--- src/rtl/arch_defs_pkg.sv ---
// Shared architecture definitions: boot loader FSM states and frame constants.
package arch_defs_pkg;

    // Boot loader sequencing states
    typedef enum logic [2:0] {
        S_RESET,
        S_INIT,
        S_LATCH_ADDR,
        S_READ_BYTE,
        S_LATCH_BYTE,
        S_CHK_MORE_BYTES,
        S_EXECUTE,
        S_HALT
    } fsm_state_t;

    // Header bytes preceding the payload: origin_hi, origin_lo, len_hi, len_lo
    localparam int unsigned BOOT_HDR_BYTES = 4;

endpackage

--- src/rtl/boot_loader_ctrl.sv ---
// UART boot loader: receives a framed image, writes it to RAM, verifies the
// checksum, then releases the CPU and hands it the RAM write port.
module boot_loader_ctrl
    import arch_defs_pkg::*;
#(
    parameter int ADDR_WIDTH = 16,
    parameter int DATA_WIDTH = 8
) (
    input  logic                  clk,
    input  logic                  reset,
    input  logic [DATA_WIDTH-1:0] rx_data,
    input  logic                  rx_valid,
    output logic                  rx_ready,
    input  logic                  boot_skip,
    input  logic [ADDR_WIDTH-1:0] cpu_mem_addr,
    input  logic [DATA_WIDTH-1:0] cpu_mem_wdata,
    input  logic                  cpu_mem_we,
    output logic [ADDR_WIDTH-1:0] mem_addr,
    output logic [DATA_WIDTH-1:0] mem_wdata,
    output logic                  mem_we,
    output logic                  cpu_hold,
    output logic                  boot_done,
    output logic                  boot_error
);

    localparam int LEN_WIDTH = 2 * DATA_WIDTH;

    fsm_state_t              state, next_state;

    logic [1:0]              hdr_idx;
    logic [DATA_WIDTH-1:0]   origin_hi, origin_lo, len_hi;
    logic [ADDR_WIDTH-1:0]   offset;
    logic [LEN_WIDTH-1:0]    remaining;
    logic [DATA_WIDTH-1:0]   sum;
    logic [DATA_WIDTH-1:0]   data_latch;
    logic                    chk_phase;

    logic                    rx_fire;
    logic                    hdr_last;
    logic [LEN_WIDTH-1:0]    hdr_len;
    logic [ADDR_WIDTH-1:0]   origin;
    logic [DATA_WIDTH-1:0]   chk_total;

    assign rx_fire   = rx_valid && rx_ready;
    assign hdr_last  = (hdr_idx == 2'(BOOT_HDR_BYTES - 1));
    assign hdr_len   = {len_hi, rx_data};
    assign origin    = ADDR_WIDTH'({origin_hi, origin_lo});
    assign chk_total = sum + rx_data;

    // State register; reset wins over any transfer on the same edge
    always_ff @(posedge clk) begin
        if (reset) state <= S_RESET;
        else       state <= next_state;
    end

    // Next-state decode, handshake, status and the inline RAM port mux
    always_comb begin
        next_state = state;
        rx_ready   = 1'b0;
        mem_we     = 1'b0;
        mem_addr   = origin + offset;
        mem_wdata  = data_latch;
        cpu_hold   = 1'b1;
        boot_done  = 1'b0;
        boot_error = 1'b0;
        case (state)
            S_RESET: next_state = S_INIT;
            S_INIT:  next_state = boot_skip ? S_EXECUTE : S_LATCH_ADDR;
            S_LATCH_ADDR: begin
                rx_ready = 1'b1;
                if (rx_fire && hdr_last)
                    next_state = (hdr_len == '0) ? S_HALT : S_READ_BYTE;
            end
            S_READ_BYTE: begin
                rx_ready = 1'b1;
                if (rx_fire) begin
                    if (!chk_phase)          next_state = S_LATCH_BYTE;
                    else if (chk_total == '0) next_state = S_EXECUTE;
                    else                     next_state = S_HALT;
                end
            end
            S_LATCH_BYTE: begin
                mem_we     = 1'b1;
                next_state = S_CHK_MORE_BYTES;
            end
            S_CHK_MORE_BYTES: next_state = S_READ_BYTE;
            S_EXECUTE: begin
                cpu_hold  = 1'b0;
                boot_done = 1'b1;
                mem_addr  = cpu_mem_addr;
                mem_wdata = cpu_mem_wdata;
                mem_we    = cpu_mem_we;
            end
            S_HALT:  boot_error = 1'b1;
            default: next_state = S_RESET;
        endcase
    end

    // Frame datapath: header capture, payload latch, running sum and counters
    always_ff @(posedge clk) begin
        if (reset) begin
            hdr_idx    <= '0;
            origin_hi  <= '0;
            origin_lo  <= '0;
            len_hi     <= '0;
            offset     <= '0;
            remaining  <= '0;
            sum        <= '0;
            data_latch <= '0;
            chk_phase  <= 1'b0;
        end else begin
            case (state)
                S_INIT: begin
                    hdr_idx   <= '0;
                    offset    <= '0;
                    remaining <= '0;
                    sum       <= '0;
                    chk_phase <= 1'b0;
                end
                S_LATCH_ADDR: begin
                    if (rx_fire) begin
                        case (hdr_idx)
                            2'd0:    origin_hi <= rx_data;
                            2'd1:    origin_lo <= rx_data;
                            2'd2:    len_hi    <= rx_data;
                            default: remaining <= hdr_len;
                        endcase
                        hdr_idx <= hdr_idx + 2'd1;
                    end
                end
                S_READ_BYTE: begin
                    if (rx_fire && !chk_phase) data_latch <= rx_data;
                end
                S_LATCH_BYTE: sum <= sum + data_latch;
                S_CHK_MORE_BYTES: begin
                    offset    <= offset + 1'b1;
                    remaining <= remaining - 1'b1;
                    if (remaining == LEN_WIDTH'(1)) chk_phase <= 1'b1;
                end
                default: ;
            endcase
        end
    end

endmodule

--- config.mk ---
export PLATFORM = asap7
export DESIGN_NAME = boot_loader_ctrl
export DESIGN_NICKNAME = d
export VERILOG_FILES = /design/src/rtl/arch_defs_pkg.sv /design/src/rtl/boot_loader_ctrl.sv
export SDC_FILE = /design/constraint.sdc
export NUM_CORES = 1
export LEC_CHECK = 0
export BUFFER_PORTS_ARGS = -buffer_cell BUFx2_ASAP7_75t_R
export CORE_AREA = 1 1 12.8 13
export CORNER = TC
export CTS_CLUSTER_SIZE = 8
export DETAILED_ROUTE_END_ITERATION = 7
export DIE_AREA = 0 0 13.8 14
export PLACE_DENSITY_LB_ADDON = 0.25
export SYNTH_ARGS = -nofsm -noshare
export SYNTH_HDL_FRONTEND = slang
export SYNTH_SLANG_ARGS = --single-unit
--- constraint.sdc ---
# times in ps, capacitances in fF
create_clock -name clk -period 510 [get_ports clk]
set_input_delay 76.5 -clock clk [delete_from_list [all_inputs] [get_ports clk]]
set_output_delay 76.5 -clock clk [all_outputs]
set_load 1 [all_outputs]
==> results.cfg, run 1 <==
[setup_path]
endpoint_kind = output pin
crit_path_cell_trace = NOR2x1 > FAx1 > MAJx2 > MAJx2 > OA21x2 > OA21x2 > OA21x2 > XNOR2x2 > OA21x2 > BUFx2
setup.worst_path.class = flop to output pin
critPathLaunchType = flop
critPathTopFamily = compound AO/OA/AOI/OAI gates
worst_path_max_delay_cell = DFFHQNx1
critical_path_buf_inv_count = 1
reg2reg_slack_ps = 93
slowest_delay_ps = 78
crit_required_ps = 434
timing.critical_path.fanout_max = 7
crit_top_cell = OA21x2
cp.arrival_ps = 417

[power]
peakVddDrop_mv = 1.54
p_per_area_nw_per_um2 = 5250
cellLeakagePower_nw = 85.5

[detailed_routing]
wirelength_um = 1630
wl_per_cell_um = 2.08
remaining_drc_errors = 0
viasPerCell = 7.69
drtAntennaViolNets = 0
vias = 6021
drt-pass1-iter-count = 3
drtIter0Drc = 130

[finish]
area_growth_pct = 7.42
fillCellCount = 759
antenna_cells = 0
num-nets-final = 732
drive_gt1_share_pct = 42.2

[yosys]
synth_nets = 697
async_flop_share_pct = 0
ys.warnings.count = 1
ys_seq_area_share_pct = 28.2
syn_area_per_cell_um2 = 0.123
postSynthCellCount = 655
ys_ff_latch = 78
ys_types = 37
synth-main-ff-cell = DFFHQNx1
syn_area_um2 = 80.7

[cts]
ctsHoldBuffers = 0
clk_pin_slew_worst_paths_ps = 28
cts_resized = 0
clock-root-buffer = BUFx4
numClockSinks = 78
cts_setup_buffers = 0
cts_buffers = 9
cts_tree = done
cts_max_level = 3
cts_buffer_depth = 2
clk_latency_ps = 66

[hold_path]
hold_class = primary input to flop

[placement]
port_buffers = 65
gp_congestion = 0.550
dp_slack_ps = 90.1
dp_hpwl_um = 1160

[floorplanning]
boundaryPins = 66
coreArea_um2 = 140
die_w_um = 13.8
start_util_pct = 57.7
die_area_um2 = 193
die_h_um = 14
rows = 44

[timing]
setup_ws_ps = 16.6
fin_crit_sh_pct = 96.7
finalMaxSlewViolations = 0
rsz0062_at_grt = false
tightestPinTransition_ps = 236
max_slew_margin_pct = 26.4
finalHoldViolCount = 0
fin_crit_ps = 493
setup_viol = 0
max_freq_ghz = 2.03
fin_skew_ps = 5.47
tns_ps = 0

[global_routing]
grt_pass1_vias = 5527
grt_max_degree = 51
grt_usage_pct = 10.4
grt_first_pass_wirelength_um = 2640
grt.overflow.total = 0

[run_status]
status = finished, final reports clean

[run]
drv_cap = 0
==> kinds of logic (layout without fill, tap and decap cells) <==
| group | Yosys count | count (layout) | synth area share, % |
|---|---|---|---|
| compound gates | 207 | 207 | 28.1 |
| xor+xnor | 49 | 49 | 9.79 |
| fa+ha+maj | 19 | 19 | 3.54 |
| buf+inv | 91 | 131 | 6.74 |
| flops | 78 | 78 | 28.2 |
| simple gates | 211 | 211 | 23.7 |
==> power by group <==
part / total (W) / switching [W] / internal (W)
combinational: 0.000132 / 0.0000707 / 0.0000614
clock: 0.000123 / 0.0000676 / 0.0000553
sequential: 0.000200 / 0.00000918 / 0.000191
==> path summary, 6_finish.rpt <==
path,from,end,cells past startpoint
max,offset[0],mem_addr[10],10
max reg2reg,data_latch[0],sum[7],13
min,rx_data[1],origin_hi[1],2
min reg2reg,remaining[7],remaining[7],2
==> state kept, by name, indices dropped and copies added, names as in the netlist <==
register	count
offset	16
remaining	16
data_latch	8
len_hi	8
origin_hi	8
origin_lo	8
sum	8
state	3
hdr_idx	2
chk_phase	1
==> worst reg2reg max path, stage delays in order, from the launching register on <==
cell	delay, ps
DFFHQNx1	72
OR2x2	34
FAx1	34
INVx1	18
MAJx2	31
MAJx2	27
INVx1	12
FAx1	29
MAJx2	37
MAJx2	28
XOR2x2	28
OA21x2	25
NOR2x1	9
OA21x2	22
==> through the flow <==
| step | total power, W | util, % | std cells | cell area (um^2) | hold slack (ps) |
|---|---|---|---|---|---|
| 2_1_floorplan | 0.000318 | - | 655 | 80.7 | 64.1 |
| 3_3_place_gp | 0.000338 | 60.8 | 767 | 85.0 | 65.9 |
| 3_5_place_dp | 0.000339 | 60.8 | 767 | 85.0 | 66.5 |
| 4_1_cts | 0.000454 | 62.0 | 783 | 86.7 | 54.5 |
| 5_1_grt | 0.000466 | 62.0 | 783 | 86.7 | 52.4 |
| 6_report | 0.000456 | 62.0 | 783 | 86.7 | 54.5 |
==> Yosys cell counts (6+ instances only) <==
| library cell | count | area (um^2) |
|---|---|---|
| DFFHQNx1 | 78 | 22.7 |
| OR2x2 | 19 | 1.66 |
| MAJx2 | 14 | 1.84 |
| AOI21x1 | 19 | 2.22 |
| OA211x2 | 43 | 5.02 |
| OA21x2 | 50 | 5.10 |
| AO32x1 | 10 | 1.17 |
| XOR2x2 | 23 | 3.69 |
| NAND2x1 | 59 | 5.16 |
| OR4x1 | 10 | 1.02 |
| AND3x1 | 19 | 1.66 |
| NOR2x1 | 37 | 3.24 |
| AND2x2 | 29 | 2.54 |
| OR3x1 | 22 | 1.92 |
| BUFx2 | 41 | 2.99 |
| INVx1 | 46 | 2.01 |
| AND4x1 | 7 | 0.714 |
| AO21x1 | 56 | 4.90 |
| XNOR2x2 | 23 | 3.69 |
| OA22x2 | 6 | 0.875 |
==> final cells by class <==
cell class | instances | area (um^2) | area share, %
clock buffer | 12 | 1.44 | 1.66
clock inverter | 4 | 0.321 | 0.370
inverter | 46 | 2.01 | 2.32
multi-input combinational | 486 | 52.6 | 60.6
sequential | 78 | 22.7 | 26.2
tap | 88 | 2.57 | 2.96
timing repair buffer | 69 | 5.09 | 5.87
==> layer usage <==
layer  share of wire (%)  routed length [um]  vias to the layer above  GRT usage, %
M5                   2.5                  40                        0          2.97
M3                    50                 818                      332          21.8
M1                     -                   -                     2344             -
M2                    38                 627                     3302          23.5
M7                     0                   0                        -             0
M4                   8.9                 145                       43          2.09
M6                     0                   0                        0             0
==> cells in the final DEF (no fill, tap or decap), drive strengths merged, types with 4 or more instances in the layout <==
master  synthesis  routed
MAJ            14      14
XNOR2          25      25
OAI22           5       5
AO21           56      56
AO221           4       4
DFFHQN         78      78
OA22            6       6
AND3           19      19
OA21           50      50
FA              5       5
OR2            19      19
AND2           29      29
XOR2           24      24
BUF            45      81
AOI21          19      19
NOR2           37      37
OA211          43      43
OR3            22      22
AND4            7       7
OAI21           5       5
OR4            10      10
NAND2          59      59
INV            46      50
AND5            4       4
AO32           10      10
Power figures use the tool's default switching activity.
==> inputs of run 2 (changes only) <==
--- a/constraint.sdc
+++ b/constraint.sdc
@@ -4,2 +4,2 @@
 set_output_delay 76.5 -clock clk [all_outputs]
-set_load 1 [all_outputs]
+set_load 10 [all_outputs]
==> run 2 against run 1 <==
Routed wire length grew 0.74%. Register-to-register slack lost 4 ps. Core utilization grew 0.74 points. Hold slack gained 2.2 ps. Flip-flop and latch count is the same. Critical endpoint is now mem_addr[14]. Largest power group unchanged.
==> results.cfg, run 2 (synthesized netlist as in run 1, its figures left out) <==
[finish]
multi_input_area_um2 = 52.6
fillCellCount = 751
antenna_cells = 0
area_growth_pct = 8.70
regArea_um2 = 22.8
final_common_cell = DFFHQNx1
fin_util_pct = 62.8
final_cell_mix = DFFHQNx1, BUFx2, NAND2x1
drive_gt1_share_pct = 42.6
reg_top3 = offset x16, remaining x16
num-nets-final = 737

[timing]
max_slew_margin_pct = 25.7
setup_viol = 0
fin_skew_ps = 4.64
tightestPinTransition_ps = 238
max_freq_ghz = 2.01
setup_ws_ps = 12.9
finalMaxSlewViolations = 0
fin_crit_ps = 497
fin_crit_sh_pct = 97.5
finalHoldViolCount = 0

[detailed_routing]
wl_per_cell_um = 2.09
viasPerCell = 7.65
m2Wirelength_um = 593
drt-pass1-iter-count = 4
wirelength_um = 1640
dr_wl_m4_um = 175
remaining_drc_errors = 0
drtAntennaViolNets = 0
drtIter0Drc = 152
wl_m3_um = 836
vias = 6020

[setup_path]
crit_top_cell = OA21x2
crit_required_ps = 434
setup.worst_path.class = flop to output pin
crit_path_cell_trace = NOR2x1 > FAx1 > MAJx2 > MAJx2 > OA21x2 > OA21x2 > OA21x2 > XNOR2x2 > OA21x2 > BUFx2
slowest_delay_ps = 73
worst_path_max_delay_cell = DFFHQNx2
timing.critical_path.fanout_max = 5
endpoint_kind = output pin
critPathLaunchType = flop
cp.arrival_ps = 421

[placement]
gp_congestion = 0.549
dp_slack_ps = 70.6
port_buffers = 65
dp_hpwl_um = 1190

[global_routing]
grt.overflow.total = 0
gr-usage-m4_pct = 2.18
grtUsagem3_pct = 22.2
grt_usage_pct = 10.4
use_m2_pct = 23.2
grt_pass1_vias = 5558
grt_max_degree = 34
busiest_layer = M2
grt_first_pass_wirelength_um = 2620

[cts]
clk_pin_slew_worst_paths_ps = 26
cts_buffers = 9
ctsHoldBuffers = 0
cts_tree = done
numClockSinks = 78
clock-root-buffer = BUFx4
clk_latency_ps = 65
cts_max_level = 3
cts_buffer_depth = 2

[power]
cellLeakagePower_nw = 87.5
pwr-share-clk_pct = 30.2
p_per_area_nw_per_um2 = 5790
power_frac_comb_pct = 30.3
switching_share_pct = 32.2
p_int_w = 0.000344
p_switching_w = 0.000164
p_seq_share_pct = 39.5
peakVddDrop_mv = 2.79

[hold_path]
hold_class = primary input to flop

[floorplanning]
die_w_um = 13.8
start_util_pct = 57.7
boundaryPins = 66
die_area_um2 = 193
coreArea_um2 = 140
die_h_um = 14
rows = 44

[run]
drv_cap = 0

[run_status]
status = finished, final reports clean
-- run 2: per-layer routing --
layer  vias to the layer above  part of all wire (%)
M7                           -                     0
M6                           0                     0
M5                           0                   2.4
M4                          42                    11
M3                         372                    51
M2                        3252                    36
M1                        2354                     -
-- run 2: path summary, 6_finish.rpt --
path | cells past startpoint | slack (ps) | startpoint | end
hold / removal | 2 | 57 | rx_data[1] | len_hi[1]
setup reg to reg | 13 | 89 | data_latch[0] | sum[7]
setup / recovery | 10 | 13 | offset[0] | mem_addr[14]
hold reg to reg | 2 | 66 | remaining[7] | remaining[7]
-- run 2: final cells by class --
class	count	share of cell area (%)
flip-flops and latches	78	25.9
clock buffers	15	2.67
repair buffers	74	6.30
inverters	46	2.29
multi-input cells	486	59.9
well taps	88	2.92
-- run 2: power by group through the flow --
stage / sequential [W] / combinational, W / clock [W]
after floorplan: 0.000206 / 0.000133 / 0
after global placement: 0.000208 / 0.000151 / 0
after detailed placement: 0.000208 / 0.000153 / 0
after CTS: 0.000201 / 0.000153 / 0.000154
after global routing: 0.000201 / 0.000159 / 0.000159
final: 0.000201 / 0.000154 / 0.000153
-- run 2: timing repair --
action                                  CTS  global route
endpoints found under the setup margin    2             3
resized for setup                         1             0
setup buffers                             0             4
-- run 2: worst max-delay path: cells and delay by family (launching register included) --
kind / cells / cell delay [ps]
compound gates: 4 / 102
fa+ha+maj: 3 / 93
flops: 1 / 73
buf+inv: 1 / 37
xor+xnor: 1 / 28
simple gates: 1 / 21
-- run 2: through the flow --
| step | power [W] | hold WS, ps | instances | setup TNS, ps | cell area [um^2] |
|---|---|---|---|---|---|
| 2_1_floorplan | 0.000339 | 64.1 | 655 | 0 | 80.7 |
| 5_1_grt | 0.000520 | 53.2 | 787 | -0.548 | 87.8 |
| 4_1_cts | 0.000508 | 55.9 | 783 | 0 | 87.4 |
| 3_5_place_dp | 0.000361 | 66.2 | 768 | 0 | 85.1 |
| 6_report | 0.000508 | 56.7 | 787 | 0 | 87.8 |
| 3_3_place_gp | 0.000359 | 66.0 | 768 | 0 | 85.1 |
==> inputs of run 3 (changes only) <==
ABC_AREA = 1   (was unset)
CORE_AREA = 1 1 13.4 13.6   (was 1 1 12.8 13)
DIE_AREA = 0 0 14.4 14.6   (was 0 0 13.8 14)
==> run 3 against run 2 <==
Sequential share of layout area decreased by 2.1 points. Clock power decreased by 24%. Clock-buffer cell count down 3. Routed wire length up 3.8%. Die area grew 8.8%. Flip-flop and latch count did not move. Sequential power is 40% higher. Hold slack got worse by 6.9 ps. Clock skew about the same. Critical path type unchanged. Highest routed layer unchanged.
==> results.cfg, run 3 <==
[finish]
num-nets-final = 838
fin_cells = 893
final_common_cell = NAND2x1
final_cell_mix = NAND2x1, INVx1, NOR2x1
area_growth_pct = 5.80
reg_top3 = offset x16, remaining x16
drive_gt1_share_pct = 32.6
antenna_cells = 0

[setup_path]
worst_path_max_delay_cell = DFFHQNx1
cp.arrival_ps = 392
crit_required_ps = 434
critPathLaunchType = flop
setup.worst_path.class = flop to output pin
crit-reg2reg-capture = remaining[14]
r2r-start = state[1]
crit_path_cell_trace = NOR2x1 > FAx1 > NOR2x1 > OAI21x1 > INVx1 > AOI21x1 > XNOR2x2 > AO21x1 > BUFx2
crit_top_cell = NOR2x1
timing.critical_path.fanout_max = 4
reg2reg_slack_ps = 130
endpoint_kind = output pin
worstRegToRegCells = 8
slowest_delay_ps = 68

[floorplanning]
boundaryPins = 66
die_w_um = 14.4
rows = 46
start_util_pct = 58.6
coreArea_um2 = 154
die_h_um = 14.6
die_area_um2 = 210

[timing]
fin_crit_ps = 469
fin_crit_sh_pct = 91.9
finalHoldViolCount = 0
setup_viol = 0
setup_ws_ps = 41.1
tightestPinTransition_ps = 148
fin_skew_ps = 4.65
rsz0062_at_grt = false
max_slew_margin_pct = 53.7
finalMaxSlewViolations = 0
max_freq_ghz = 2.13
tns_ps = 0

[cts]
clk_latency_ps = 65
cts_tree = done
cts_resized = 0
ctsHoldBuffers = 0
cts_setup_buffers = 0
clock-root-buffer = BUFx4
numClockSinks = 78
clk_pin_slew_worst_paths_ps = 27
cts_buffer_depth = 2
cts_max_level = 3
cts_buffers = 9

[placement]
dp_slack_ps = 112
port_buffers = 65
gp_congestion = 0.584
dp_hpwl_um = 1370
dp.cells = 877

[hold_path]
hp-start = rx_data[7]
holdPathStages = 2
hold-path-endpoint = origin_hi[7]
hold_class = primary input to flop

[detailed_routing]
drt-pass1-iter-count = 4
m2Wirelength_um = 620
viasPerCell = 7.08
wl_m3_um = 907
dr_wl_m4_um = 131
drtIter0Drc = 78
wirelength_um = 1710
drtAntennaViolNets = 0
remaining_drc_errors = 0
vias = 6325
wl_per_cell_um = 1.91

[global_routing]
grt_max_degree = 43
grt_first_pass_wirelength_um = 2810
grt_usage_pct = 10.2
grt_pass1_vias = 6101
grt.overflow.total = 0

[yosys]
ys_types = 43
yosysMostFrequentCell = NAND2x1
ys_ff_latch = 78
yosys-top-cells-area = DFFHQNx1, NAND2x1, NOR2x1
async_flop_share_pct = 0
syn_area_per_cell_um2 = 0.119
synth_commonest_cells = NAND2x1, INVx1, NOR2x1, DFFHQNx1
ys.warnings.count = 1
syn_area_um2 = 90.0
synth_top_area_cell = DFFHQNx1
synth-main-ff-cell = DFFHQNx1
postSynthCellCount = 757
ys_seq_area_share_pct = 25.3
synth_nets = 799
synth_top_area_share_pct = 25.3

[run_status]
status = finished, final reports clean

[run]
drv_cap = 0

[power]
cellLeakagePower_nw = 89.6
p_per_area_nw_per_um2 = 8790
power_frac_comb_pct = 52.4
switching_share_pct = 45.8
p_seq_share_pct = 33.7
peakVddDrop_mv = 2.81
p_switching_w = 0.000384
pwr-share-clk_pct = 13.9
p_int_w = 0.000453
run 3: cell types whose count changed in the layout (fill, tap and decap cells not counted), moves of 18 or more:
cell     previous run  this run
AOI21x1            19        54
NOR2x1             37        83
OAI21x1             5        32
OA21x2             50        32
INVx1              46        86
OR2x2              19         1
NAND2x1            59        96
run 3: cell type report:
class                      instances  area (um^2)
clock buffer                      12         1.31
fill                             862         58.3
tap                               92         2.68
sequential                        78         22.7
multi-input combinational        543         58.6
inverter                          94         4.37
timing repair buffer              70         5.18
clock inverter                     4        0.350
run 3: per-stage QoR:
stage | util [%] | cell area [um^2] | hold WS (ps) | power [W]
4_1_cts | 62.0 | 95.3 | 48.7 | 0.000837
3_3_place_gp | 60.9 | 93.6 | 56.4 | 0.000720
2_1_floorplan | - | 90.0 | 55.1 | 0.000692
3_5_place_dp | 60.9 | 93.6 | 57.3 | 0.000727
5_1_grt | 62.0 | 95.3 | 46.5 | 0.000864
6_report | 62.0 | 95.3 | 49.8 | 0.000837
run 3: critical path: cells and delay by family, from the launching register on:
family / cells / cell delay (ps)
flops: 1 / 68
xor+xnor: 1 / 40
buf+inv: 2 / 50
fa+ha+maj: 1 / 37
simple gates: 2 / 59
compound gates: 3 / 70
run 3: cells by family after synthesis:
| logic type | synth area share (%) |
|---|---|
| adder cells (fa/ha/maj) | 1.13 |
| AND/OR/NAND/NOR | 26.8 |
| AO/OA/AOI/OAI | 29.1 |
| flip-flops | 25.3 |
| XOR/XNOR | 8.05 |
| buffers and inverters | 9.64 |
run 3: worst max path at each step:
| stage | startpoint | endpoint | slack (ps) | depth (start not counted) |
|---|---|---|---|---|
| 2_1_floorplan | offset[0] | mem_addr[6] | 135 | 8 |
| 3_3_place_gp | offset[0] | mem_addr[6] | 121 | 9 |
| 3_5_place_dp | offset[0] | mem_addr[6] | 112 | 9 |
| 4_1_cts | offset[0] | mem_addr[6] | 39 | 9 |
| 5_1_grt | offset[0] | mem_addr[6] | 24 | 9 |
| 6_report | offset[0] | mem_addr[6] | 41 | 9 |
run 3: power by group through the flow:
stage / Sequential [W] / Clock [W] / Combinational (W)
CTS: 0.000282 / 0.000117 / 0.000438
global placement: 0.000289 / 0 / 0.000431
floorplan: 0.000276 / 0 / 0.000416
finish: 0.000282 / 0.000116 / 0.000438
detailed placement: 0.000290 / 0 / 0.000437
global route: 0.000284 / 0.000123 / 0.000456
run 3: routing by layer:
metal	global-route usage [%]	up-vias	part of all wire (%)
M7	0	-	0
M6	0	0	0
M5	2.35	0	2.6
M4	2.36	48	7.7
M3	22.8	291	53
M2	21.3	3424	36
M1	-	2562	-
